**src/rtl/contador_idx_pkg.sv**
```systemverilog
// Shared types and constants for the contador_idx histogram stage.
package contador_idx_pkg;

    localparam int IDX_W_DEF = 4;
    localparam int CNT_W_DEF = 8;

    typedef enum logic [1:0] {
        IDLE = 2'b00,
        READ = 2'b01,
        ACK  = 2'b10
    } state_t;

    // Largest value a w-bit counter can hold (w < 32).
    function automatic int cnt_max(input int w);
        return (1 << w) - 1;
    endfunction

    localparam int CNT_MAX = cnt_max(CNT_W_DEF);

endpackage

```
**src/rtl/banco_contadores.sv**
```systemverilog
// 2^IDX_W occurrence counters with one increment port, one read port and a sticky overflow flag.
// CONTADOR_IDX_SAT_EN selects saturating counters; otherwise counters wrap.
module banco_contadores
    import contador_idx_pkg::*;
#(
    parameter int IDX_W = IDX_W_DEF,
    parameter int CNT_W = CNT_W_DEF
) (
    input  logic             clk,
    input  logic             reset,
    input  logic             inc_en,
    input  logic [IDX_W-1:0] inc_idx,
    input  logic [IDX_W-1:0] rd_idx,
    output logic [CNT_W-1:0] rd_data,
    output logic             ovf
);

    localparam int             N   = 1 << IDX_W;
    localparam logic [CNT_W-1:0] MAX = CNT_W'(cnt_max(CNT_W));

    logic [N-1:0][CNT_W-1:0] cnt;

    always_ff @(posedge clk or posedge reset) begin
        if (reset) begin
            cnt <= '0;
            ovf <= 1'b0;
        end else if (inc_en) begin
            if (cnt[inc_idx] == MAX) begin
                ovf <= 1'b1;
`ifdef CONTADOR_IDX_SAT_EN
                cnt[inc_idx] <= MAX;
`else
                cnt[inc_idx] <= '0;
`endif
            end else begin
                cnt[inc_idx] <= cnt[inc_idx] + 1'b1;
            end
        end
    end

    // Pre-increment value: a same-edge increment is not seen by the reader.
    assign rd_data = cnt[rd_idx];

endmodule

```
**src/rtl/contador_idx.sv**
```systemverilog
// Histogram stage: per-index counters plus a four-phase read port that never stalls counting.
// Build option CONTADOR_IDX_SAT_EN makes the counters saturate instead of wrap.
module contador_idx
    import contador_idx_pkg::*;
#(
    parameter int IDX_W = IDX_W_DEF,
    parameter int CNT_W = CNT_W_DEF
) (
    input  logic             clk,
    input  logic             reset,
    input  logic             idx_valid,
    input  logic [IDX_W-1:0] idx,
    input  logic             req,
    input  logic [IDX_W-1:0] req_idx,
    output logic             ack,
    output logic [CNT_W-1:0] cnt_out,
    output logic             ovf,
    output logic             busy
);

    state_t             state, state_n;
    logic [IDX_W-1:0]   rd_idx, rd_idx_n;
    logic               ack_n;
    logic [CNT_W-1:0]   cnt_n, rd_data;

    banco_contadores #(.IDX_W(IDX_W), .CNT_W(CNT_W)) u_banco (
        .clk     (clk),
        .reset   (reset),
        .inc_en  (idx_valid),
        .inc_idx (idx),
        .rd_idx  (rd_idx),
        .rd_data (rd_data),
        .ovf     (ovf)
    );

    always_ff @(posedge clk or posedge reset) begin
        if (reset) begin
            state   <= IDLE;
            rd_idx  <= '0;
            ack     <= 1'b0;
            cnt_out <= '0;
            busy    <= 1'b0;
        end else begin
            state   <= state_n;
            rd_idx  <= rd_idx_n;
            ack     <= ack_n;
            cnt_out <= cnt_n;
            busy    <= (state_n != IDLE);
        end
    end

    always_comb begin
        state_n  = state;
        rd_idx_n = rd_idx;
        ack_n    = ack;
        cnt_n    = cnt_out;
        case (state)
            IDLE: begin
                if (req) begin
                    rd_idx_n = req_idx;
                    state_n  = READ;
                end
            end
            READ: begin
                state_n = ACK;
                ack_n   = 1'b1;
                cnt_n   = rd_data;
            end
            ACK: begin
                if (!req) begin
                    state_n = IDLE;
                    ack_n   = 1'b0;
                end
            end
            default: begin
                state_n = IDLE;
                ack_n   = 1'b0;
            end
        endcase
    end

endmodule

```
**config.mk**
```make
export PLATFORM = asap7
export DESIGN_NAME = contador_idx
export DESIGN_NICKNAME = d
export VERILOG_FILES = /design/src/rtl/contador_idx_pkg.sv /design/src/rtl/banco_contadores.sv /design/src/rtl/contador_idx.sv
export SDC_FILE = /design/constraint.sdc
export NUM_CORES = 1
export LEC_CHECK = 0
export BUFFER_PORTS_ARGS = -buffer_cell BUFx4_ASAP7_75t_R
export CAP_MARGIN = 40
export CELL_PAD_IN_SITES_DETAIL_PLACEMENT = 1
export CELL_PAD_IN_SITES_GLOBAL_PLACEMENT = 2
export CORE_MARGIN = 1
export CORE_UTILIZATION = 47
export CORNER = TC
export CTS_CLUSTER_DIAMETER = 40
export DETAILED_ROUTE_END_ITERATION = 10
export GPL_TIMING_DRIVEN = 0
export PLACE_DENSITY_LB_ADDON = 0.25
export SYNTH_ARGS = -nofsm -noshare
export SYNTH_HDL_FRONTEND = slang
export SYNTH_SLANG_ARGS = --single-unit
```
**constraint.sdc**
```tcl
# times in ps, capacitances in fF
create_clock -name clk -period 920 [get_ports clk]
set_input_delay 92 -clock clk [delete_from_list [all_inputs] [get_ports clk]]
set_output_delay 92 -clock clk [all_outputs]
set_load 3 [all_outputs]
```
# Word-level counts from Yosys, hierarchy flattened
# Cells that the tools add are included.
# totals
elab_cells,52
inputBits,12
out_inout_bits,11
register_bits,145
# classes
n_lt_le_gt_ge,3
n_eq_ne,4
n_reduce_logical,6
n_bitwise,3
n_addsub,1
n_mux,13
# op_table
cell,n
$and 128x128->128,1
$bwmux 128,1
$mux 128,1
$not 128->128,1
$bmux 8 s4,2
$demux 8 s4,1
$mux 8,3
$lt 4x5->1 const B,2
$add 8x1->8 const B,1
$eq 8x8->1 const B,1
$pmux 2 s3,1
$reduce_and 2->1,3
$ge 4x1->1 const B,1
$mux 2,2
$pmux 1 s3,1
$eq 2x1->1 const B,1
$eq 2x2->1 const B,1
$logic_not 2->1,1
$ne 2x2->1 const B,1
$reduce_bool 2->1,1
$logic_and 1x1->1,1
$mux 1,1
$not 1->1,1

# Longest topological paths before layout
# Gate-level depths: netlist of the first run.
# logic_depth
depth_word,7
ltp_mapped,12
mapped_depth_nobuf,8

# Modules after synthesis
# Synthesis of the first run repeated with hierarchy kept, for this count alone.
# unflattened
cells_unflattened,959
area_unflattened_um2,130.841
# by_module_without_submodules
module,seq_area_each_um2,area_per_inst_um2,n_inst,cells_per_inst
banco_contadores,48.901,120.460,1,893
contador_idx,6.065,10.381,1,66

# Worst setup path before layout of the first run
# OpenSTA, ideal clock, no wires.
# synth_path
kind,input to register
start,input port idx[0]
end,register u_banco.cnt[100] (netlist name)
slack_ps,515.8
path_buffers,4
t_required_ps,892.8
setup_time_ps,27.2
cell_stages,12
arrival_ps,377.1
cell_sequence,BUFx6f -> BUFx12f -> BUFx4f -> NAND2x1 -> OA211x2 -> OR3x1 -> AND4x1 -> AND4x1 -> AND3x4 -> BUFx6f -> NOR2x2 -> OAI22x1
# synth_via
elab_chain_len,7
word_cells_on_any_way,13
classes_between,add/sub (1); order compare (2); eq/ne (1); mux (6); bitwise (2); reduce/logical (1)
# synth_lines
element,line,text
from (decl),contador_idx.sv:12,"input logic [IDX_W-1:0] idx,"
"parallel branches: the longest is 6 deep, another holds $add 8x1->8",-,
$mux 128 *,banco_contadores.sv:28,if (cnt[inc_idx] == MAX) begin
"to (signal, indexed assignment)",banco_contadores.sv:36,cnt[inc_idx] <= cnt[inc_idx] + 1'b1;
to (decl),banco_contadores.sv:21,logic [N-1:0][CNT_W-1:0] cnt;
# Mark *: on every way between the ends. The select of a mux whose other input is x is not followed.
# A chain may end at the register's enable or synchronous reset.

# Final worst setup path of the first run
# layout_path
start,input port idx[1]
end,register u_banco.cnt[42] (netlist name)
# Same word-level chain as after synthesis.

==> results of run 1 <==
area by class of cell:
type | count | area [um2] | share of cell area, %
buffer | 79 | 7.60 | 5.05
clock buffer | 22 | 4.04 | 2.68
clock inverter | 10 | 0.948 | 0.630
inverter | 122 | 5.38 | 3.58
multi-input combinational | 596 | 64.5 | 42.9
sequential | 145 | 55.0 | 36.5
tap | 122 | 3.56 | 2.37
tie | 145 | 6.34 | 4.22
timing repair buffer | 22 | 3.13 | 2.08
flip-flops by register name, indices dropped and copies added, names as in the netlist:
| register | cells |
|---|---|
| busy | 1 |
| state | 2 |
| rd_idx | 4 |
| cnt_out | 8 |
| ack | 1 |
| u_banco.cnt | 128 |
| u_banco.ovf | 1 |
worst max-delay path by stage:
| stage | endpoint | slack (ps) | depth (start not counted) | startpoint |
|---|---|---|---|---|
| after floorplan | ack | 435 | 1 | reset |
| after global placement | u_banco.cnt[40] | 286 | 2 | reset |
| after detailed placement | u_banco.cnt[53] | 445 | 11 | idx[1] |
| after CTS | u_banco.cnt[53] | 531 | 11 | idx[1] |
| after global routing | u_banco.cnt[23] | 522 | 11 | idx[1] |
| final | u_banco.cnt[42] | 519 | 12 | idx[1] |
per-stage QoR:
| step | setup slack (ps) | utilization (%) | power (uW) |
|---|---|---|---|
| after detailed placement | 445 | 52.7 | 887 |
| after CTS | 531 | 54.6 | 1060 |
| after floorplan | 435 | - | 782 |
| after global placement | 286 | 52.3 | 882 |
| after global routing | 522 | 54.6 | 1100 |
| final | 519 | 54.6 | 1070 |
power by group:
| group | total, uW | internal, uW | leakage (uW) | switching [uW] |
|---|---|---|---|---|
| Clock | 176 | 94.8 | 0.00703 | 81.1 |
| Combinational | 495 | 236 | 0.0690 | 259 |
| Sequential | 398 | 304 | 0.0261 | 94.1 |
layer usage:
metal	track usage [%]	up-vias	share of wire, %
M1	-	3518	-
M3	28.4	872	49
M5	2.40	3	1.4
M4	4.29	53	14
M6	0	0	0.025
M7	0	-	0
M2	34.8	5923	36
placed cells by master, fill, tap and decap left out, types with 15 or more instances in the layout:
cell type,synthesis,final
AND2x2,18,18
AND3x1,27,27
AO21x1,31,31
BUFx10,0,16
BUFx2,53,55
BUFx4,0,20
DFFASRHQNx1,145,145
INVx1,122,121
NAND2x1,135,135
NOR2x1,29,29
OA211x2,128,128
OA21x2,15,15
OAI22x1,98,98
OR2x2,18,18
OR3x1,44,44
TIEHIx1,1,145
logic make-up after synthesis:
kind of cell,Yosys count,synth area share (%)
and+or+nand+nor,297,20.5
AOI/OAI and AO/OA,293,27.5
buffers and inverters,201,9.77
DFF,145,41.5
xor gates and xnor gates,6,0.727
other,1,0.0330
==> metrics.cfg, run 1 <==
[routing]
routedWlPerCell_um = 3.23
wl_m2_um = 1470
drt_pre_antenna_iters = 4
drtAntennaViolNets = 0
num_vias = 10400
m4RoutedLength_um = 561
wl_m3_um = 1990
drt_iter0_drc = 354
drc = 0
wl_um = 4080
post_drt_via_cell_ratio = 8.21

[sta]
rsz0062_at_grt = false
drv_slew = 0
tns_ps = 0
fin_crit_sh_pct = 43.6
fin_crit_ps = 401
slew-limit-headroom_pct = 66.8
fin_skew_ps = 6.86
fin_hold_ws_ps = 18.3
hold_viol_final = 0
worst_pin_slew_ps = 106
finalSetupViolations = 0
fmax_ghz = 2.49

[layout]
fin_nets = 1140
drive_gt1_share_pct = 30.8
stdcell_area_um2 = 150
fillers = 1936
diodes = 0
synthToLayoutAreaGrowth_pct = 13.6
stdcell_count = 1263

[floorplanning]
io_pins = 23
die_area_um2 = 353
core-area_um2 = 276
placementRows = 61
die_w_um = 18.8
die-height_um = 18.8
start_util_pct = 48.0

[setup_path]
r2r_end = u_banco.cnt[36]
r2r_setup_slack_ps = 534
r2r_start = u_banco.cnt[9]
cp.required_ps = 977
path_buf_inv = 6
crit_type = primary input to flip-flop
crit_path_end_kind = flip-flop
crit_chain = BUFx4, INVx1, BUFx2, OA211x2, OA33x2, AND2x4, BUFx12f, AND3x1, OR2x2, BUFx3, BUFx6f, OAI22x1
path_max_fanout = 10
critPathLaunchType = primary input
worst_path_max_delay_cell = OA211x2
reg2regPathDepth = 8
cp_top_family = buffers and inverters
cp_slowest_stage_delay_ps = 47
crit_arrival_ps = 459

[synthesis]
synth.top_cells.by_area = DFFASRHQNx1 (42%), OA211x2 (11%), OAI22x1 (11%)
ys_types = 30
syn_area_um2 = 132
synth-seq-cells = 145
ys_seq_area_share_pct = 41.5
synthArstFlopShare_pct = 100
synth_warnings = 1
syn_avg_cell_area_um2 = 0.140
syn_inst = 943
synthFlopType = DFFASRHQNx1
synth_common_cells = DFFASRHQNx1 (145), NAND2x1 (135), OA211x2 (128)
yosysMostFrequentCell = DFFASRHQNx1
yosysTopAreaCellShare_pct = 41.5
synth.largest_area_cell = DFFASRHQNx1

[global_route]
grt_pass1_wl_um = 5850
grt_pass1_vias = 8952
overflow = 0
grtUsageTotal_pct = 14.2
grt_max_degree = 49

[placed_design]
gp_congestion = 0.611
dp_hpwl_um = 2950
dp_cells = 1231
io_buffers = 19
postPlaceCellArea_um2 = 145

[clocking]
postCtsSetupRepairBufs = 0
clkLatencyLatePin_ps = 88
path_clk_slew_ps = 16
cts_sinks = 145
cts_hold_buf = 0
cts_buffer_depth = 2
cts-resized-gates = 0
cts_tree = built
cts_made_buffers = 17
cts_root_buffer = BUFx4
h-tree-depth = 4

[worst_hold_path]
hold_class = primary input to asynchronous set/reset pin

[job]
maxCapViolCount = 0

[pwr]
p_leak_uw = 0.102
peakVddDrop_mv = 2.43
p_per_area_nw_per_um2 = 7100

[status]
status = finished clean

Note: power is estimated with default switching activity, not from simulation.
==> inputs of run 2 (changes only) <==
- ABC_AREA: not set -> 1
- CORE_UTILIZATION: 47 -> 43
- clock period: 920 -> 385 ps (I/O delays scaled with it)
==> metrics.cfg, run 2 <==
[worst_hold_path]
hold_class = primary input to asynchronous set/reset pin

[clocking]
cts_made_buffers = 17  ; unchanged
cts_root_buffer = BUFx4
clkLatencyLatePin_ps = 89  ; about the same
cts_buffer_depth = 2  ; unchanged
cts_sinks = 145  ; unchanged
path_clk_slew_ps = 16  ; about the same
h-tree-depth = 4  ; unchanged
cts_tree = built

[layout]
layout.cells.most_common = AO21x1
largest_register_ff_count = 128  ; unchanged
fillers = 2386  ; +23%
fin_nets = 1369  ; +20%
diodes = 0  ; unchanged
synthToLayoutAreaGrowth_pct = 13.4
drive_gt1_share_pct = 16.8  ; -14 points
largest_register = u_banco.cnt
reg_top3 = u_banco.cnt x128, cnt_out x8, rd_idx x4
final_cell_mix = AO21x1 (253), OAI21x1 (181), NAND2x1 (161)

[placed_design]
dp_hpwl_um = 3460  ; +17%
io_buffers = 20  ; +1
dp_slack_ps = -45.3  ; -490 ps
gp_congestion = 0.634  ; +3.8%

[floorplanning]
start_util_pct = 43.6  ; -4.4 points
core-area_um2 = 340  ; +23%
die_area_um2 = 423  ; +20%
io_pins = 23  ; unchanged
placementRows = 68  ; +11%
die_w_um = 20.6  ; +9.5%
die-height_um = 20.6  ; +9.5%

[global_route]
grt_pass1_wl_um = 6670  ; +14%
grt_max_degree = 42  ; -14%
grt_use_m4_pct = 3.15  ; -1.1 points
grt_use_m3_pct = 27.9  ; -0.54 points
grt_util_m2_pct = 31.5  ; -3.3 points
grtUsageTotal_pct = 13.4  ; -0.84 points
grt.busiest_layer = M2
grt_pass1_vias = 10200  ; +14%
overflow = 0  ; unchanged

[sta]
slew-limit-headroom_pct = 64.5  ; -2.3 points
fin_skew_ps = 7.31  ; +0.449 ps
fmax_ghz = 2.67
fin_crit_sh_pct = 97.3
rsz0062_at_grt = false
tns_ps = 0  ; unchanged
drv_slew = 0  ; unchanged
fin_crit_ps = 374
setup_slack_ps = 10.6  ; -508 ps
worst_pin_slew_ps = 114  ; +7.44 ps
finalSetupViolations = 0  ; unchanged
hold_viol_final = 0  ; unchanged

[routing]
drt_pre_antenna_iters = 4  ; unchanged
post_drt_via_cell_ratio = 7.79  ; -5.1%
m4RoutedLength_um = 527  ; -6.1%
drt_iter0_drc = 264  ; -25%
drc = 0  ; unchanged
wl_um = 4710  ; +16%
wl_m2_um = 1740  ; +18%
drtAntennaViolNets = 0  ; unchanged
routedWlPerCell_um = 3.13  ; -3.1%
wl_m3_um = 2350  ; +18%
num_vias = 11700  ; +13%

[synthesis]
syn_inst = 1157  ; +23%
synthArstFlopShare_pct = 100  ; unchanged
yosysTopAreaCellShare_pct = 37.1  ; -4.4 points
syn_avg_cell_area_um2 = 0.128  ; -8.8%
synth-seq-cells = 145  ; unchanged
synthFlopType = DFFASRHQNx1
synth.largest_area_cell = DFFASRHQNx1
synth_common_cells = AO21x1 (253), OAI21x1 (181), NAND2x1 (161)
syn_area_um2 = 148  ; +12%
ys_seq_area_share_pct = 37.1  ; -4.4 points
synth.top_cells.by_area = DFFASRHQNx1 (37%), AO21x1 (15%), OAI21x1 (14%)
synth_warnings = 1  ; unchanged
yosysMostFrequentCell = AO21x1
ys_types = 31  ; +3.3%

[status]
status = finished clean

[setup_path]
crit_path_end_kind = flip-flop
path_max_fanout = 10  ; unchanged
critPathLaunchType = flip-flop
r2r_setup_slack_ps = 11  ; -523 ps
cp.required_ps = 451  ; -526 ps
crit_type = flip-flop to flip-flop
crit_arrival_ps = 441  ; -18 ps

[job]
maxCapViolCount = 0  ; unchanged

[pwr]
p_leak_uw = 0.111  ; +8.6%
peakVddDrop_mv = 4.59  ; +89%
p_per_area_nw_per_um2 = 14000  ; +97%

run 2: through the flow:
stage          hold slack, ps  util (%)  std cells  cell area [um2]  total power, uW
3_5_place_dp             56.0      47.6       1460              162             1920
3_3_place_gp             55.8      47.2       1457              161             1910
4_1_cts                  1.38      49.3       1504              168             2350
5_1_grt                  3.50      49.4       1506              168             2420
2_1_floorplan            45.7         -       1301              155             1680
6_report                 4.45      49.4       1506              168             2350
run 2: path summary, 6_finish.rpt:
check / from / to / cells after the start
worst max-delay path: u_banco.cnt[96] / u_banco.cnt[5] / 12
worst min-delay path: reset / u_banco.ovf / 4
worst max register to register: u_banco.cnt[96] / u_banco.cnt[5] / 12
worst min register to register: u_banco.ovf / u_banco.ovf / 1
max in group asynchronous: reset / u_banco.cnt[0] / 6
min in group clk: req_idx[3] / rd_idx[3] / 4
run 2: repair_timing:
action                                  in CTS  in global routing
endpoints found under the setup margin       0                 75
setup buffers                                0                  1
endpoints found under the hold margin       34                  1
hold buffers                                12                  1
resized for setup                            0                  2
run 2: where the power goes:
group / switching [uW] / internal (uW) / total, uW
Clock: 185 / 240 / 425
Sequential: 117 / 600 / 716
Combinational: 702 / 507 / 1210
run 2: per-layer routing:
layer / vias up / part of all wire [%]
M1: 4072 / -
M2: 6818 / 37
M3: 774 / 50
M4: 63 / 11
M5: 2 / 2.0
M6: 2 / 0
M7: - / 0
run 2: logic make-up after synthesis:
logic type / synth area share, %
flip-flops: 37.1
XOR/XNOR: 0.433
AO/OA/AOI/OAI: 36.2
AND/OR/NAND/NOR: 17.3
other: 0.0295
buffers and inverters: 8.95
run 2: layout make-up:
type / count / area, um2 / area share (%)
tie: 145 / 6.34 / 3.77
timing repair buffer: 37 / 4.39 / 2.61
tap: 136 / 3.97 / 2.36
clock inverter: 7 / 0.598 / 0.356
inverter: 145 / 6.56 / 3.90
buffer: 70 / 6.81 / 4.05
multi-input combinational: 796 / 79.9 / 47.6
clock buffer: 25 / 4.46 / 2.66
sequential: 145 / 55.0 / 32.7
run 2: worst max-delay path, cell delays in order (launching register included):
cell,delay (ps)
DFFASRHQNx1,73
INVx1,18
NAND2x1,12
AOI21x1,17
OAI21x1,14
NAND2x1,23
NOR2x2,19
NOR2x2,25
NAND2x2,25
OAI21x1,23
NAND2x2,28
BUFx3,44
OAI21x1,20
==> inputs of run 3 (changes only) <==
- CTS_BUF_LIST: not set -> BUFx8_ASAP7_75t_R BUFx16f_ASAP7_75t_R
==> metrics.cfg, run 3 (synthesis gave the netlist of run 2 again) <==
[sta]
fin_crit_ps = 374  ; -0.484 ps
drv_slew = 0  ; unchanged
finalSetupViolations = 0  ; unchanged
fin_crit_sh_pct = 97.1  ; -0.13 points
slew-limit-headroom_pct = 61.0  ; -3.5 points
rsz0062_at_grt = false
hold_viol_final = 0  ; unchanged
fin_skew_ps = 20.9  ; +13.5 ps
fmax_ghz = 2.67  ; +0.13%
tns_ps = 0  ; unchanged
worst_pin_slew_ps = 125  ; +11.1 ps
fin_hold_ws_ps = 4.69  ; +0.247 ps

[routing]
drt_pre_antenna_iters = 6  ; +2
post_drt_via_cell_ratio = 7.81  ; +0.27%
drc = 0  ; unchanged
drt_iter0_drc = 252  ; -4.5%
num_vias = 11800  ; +0.54%
drtAntennaViolNets = 0  ; unchanged
wl_um = 4720  ; +0.11%
routedWlPerCell_um = 3.12  ; -0.16%

[placed_design]
gp_congestion = 0.634  ; unchanged
dp_hpwl_um = 3460  ; unchanged
io_buffers = 20  ; unchanged

[pwr]
p_int_uw = 1460  ; +8.5%
pwr-share-seq_pct = 28.8  ; -1.7 points
p_leak_uw = 0.115  ; +3.9%
p_per_area_nw_per_um2 = 14600  ; +4.5%
sw_frac_of_total_pct = 41.4  ; -1.3 points
switchingPower_uw = 1030  ; +2.7%
p_comb_share_pct = 48.9  ; -2.5 points
finalPower_uw = 2490  ; +6.0%
peakVddDrop_mv = 5.34  ; +16%
p_clk_share_pct = 22.3  ; +4.2 points

[layout]
layout.cells.most_common = AO21x1
ff_latch_area_um2 = 55.0  ; unchanged
fillers = 2388  ; +0.084%
synthToLayoutAreaGrowth_pct = 15.1
final_cell_mix = AO21x1 (253), OAI21x1 (181), NAND2x1 (157)
fin_nets = 1373  ; +0.29%
largest_register = u_banco.cnt
multi_input_area_um2 = 80.2  ; +0.29%
drive_gt1_share_pct = 17.1  ; +0.32 points
diodes = 0  ; unchanged
largest_register_ff_count = 128  ; unchanged
reg_top3 = u_banco.cnt x128, cnt_out x8, rd_idx x4

[setup_path]
cp.required_ps = 437  ; -15 ps
crit_arrival_ps = 426  ; -15 ps
path_max_fanout = 8  ; -2
critPathLaunchType = flip-flop
crit_path_end_kind = flip-flop
crit_type = flip-flop to flip-flop

[floorplanning]
die-height_um = 20.6  ; unchanged
die_w_um = 20.6  ; unchanged
core-area_um2 = 340  ; unchanged
die_area_um2 = 423  ; unchanged
io_pins = 23  ; unchanged
placementRows = 68  ; unchanged
start_util_pct = 43.6  ; unchanged

[status]
status = finished clean

[global_route]
grt_pass1_vias = 10200  ; -0.12%
grt_max_degree = 42  ; unchanged
overflow = 0  ; unchanged
grtUsageTotal_pct = 13.4  ; +0.019 points
grt_pass1_wl_um = 6670  ; about the same

[clocking]
cts_sinks = 145  ; unchanged
cts_root_buffer = BUFx8
clkLatencyLatePin_ps = 92  ; +3 ps
h-tree-depth = 4  ; unchanged
cts_tree = built
cts_buffer_depth = 2  ; unchanged
cts_made_buffers = 17  ; unchanged
path_clk_slew_ps = 13  ; -2 ps

[worst_hold_path]
hold_class = primary input to flip-flop

[job]
maxCapViolCount = 0  ; unchanged

## run 3: cell types whose count changed in the layout (fill, tap and decap cells not counted), sizes merged
cell | previous run | this run
INV | 152 | 155
BUF | 132 | 133
## run 3: layout make-up
| cell class | instances | share of cell area [%] |
|---|---|---|
| Buffer | 69 | 3.94 |
| Clock buffer | 22 | 3.62 |
| Clock inverter | 10 | 0.427 |
| Inverter | 145 | 3.85 |
| Multi-Input combinational cell | 796 | 47.0 |
| Sequential cell | 145 | 32.2 |
| Tap cell | 136 | 2.33 |
| Tie cell | 145 | 3.72 |
| Timing Repair Buffer | 42 | 2.88 |
## run 3: path summary, 6_finish.rpt
kind,depth (start not counted),slack (ps),start,end
min in group asynchronous,4,16,reset,u_banco.ovf
hold / removal,3,5,req,busy
hold reg to reg,1,55,u_banco.ovf,u_banco.ovf
max in group asynchronous,6,243,reset,u_banco.cnt[0]
setup / recovery,12,11,u_banco.cnt[96],u_banco.cnt[85]
setup reg to reg,12,11,u_banco.cnt[96],u_banco.cnt[85]
## run 3: metrics by stage
step | instance area, um2 | util (%) | setup slack, ps | instances
after floorplan | 155 | - | 35.5 | 1301
after global placement | 161 | 47.2 | -43.6 | 1457
after detailed placement | 162 | 47.6 | -45.3 | 1460
after CTS | 169 | 49.8 | 12.9 | 1500
after global routing | 171 | 50.2 | 2.90 | 1510
final | 171 | 50.2 | 11.1 | 1510
## run 3: layer usage
layer	vias to the layer above	GRT usage, %	routed length [um]
M4	77	3.51	522
M1	4080	-	-
M7	-	0	0
M5	3	2.76	103
M3	768	27.6	2350
M2	6866	31.5	1740
M6	0	0	0
## run 3: power groups by stage
stage          registers [uW]  logic, uW  clock network (uW)
4_1_cts                   717       1200                 559
3_3_place_gp              725       1180                   0
2_1_floorplan             696        983                   0
6_report                  718       1220                 556
3_5_place_dp              724       1200                   0
5_1_grt                   726       1260                 573
## run 3: worst max-delay path, cell delays in order, from the launching register on
cell and delay, ps:
DFFASRHQNx1 72, INVx1 18, NAND2x1 12, AOI21x1 17, OAI21x1 14, NAND2x1 23
NOR2x2 18, NOR2x2 24, NAND2x2 23, BUFx3 31, OAI21x1 17, NAND2x1 37
OAI21x1 22
## run 3: repair_timing
action | in CTS | in global routing
setup endpoints to repair | 9 | 54
hold buffers | 7 | 0
setup buffers | 2 | 10
gates resized for setup | 0 | 6
pin swaps | 1 | 3
endpoints found under the hold margin | 33 | 0
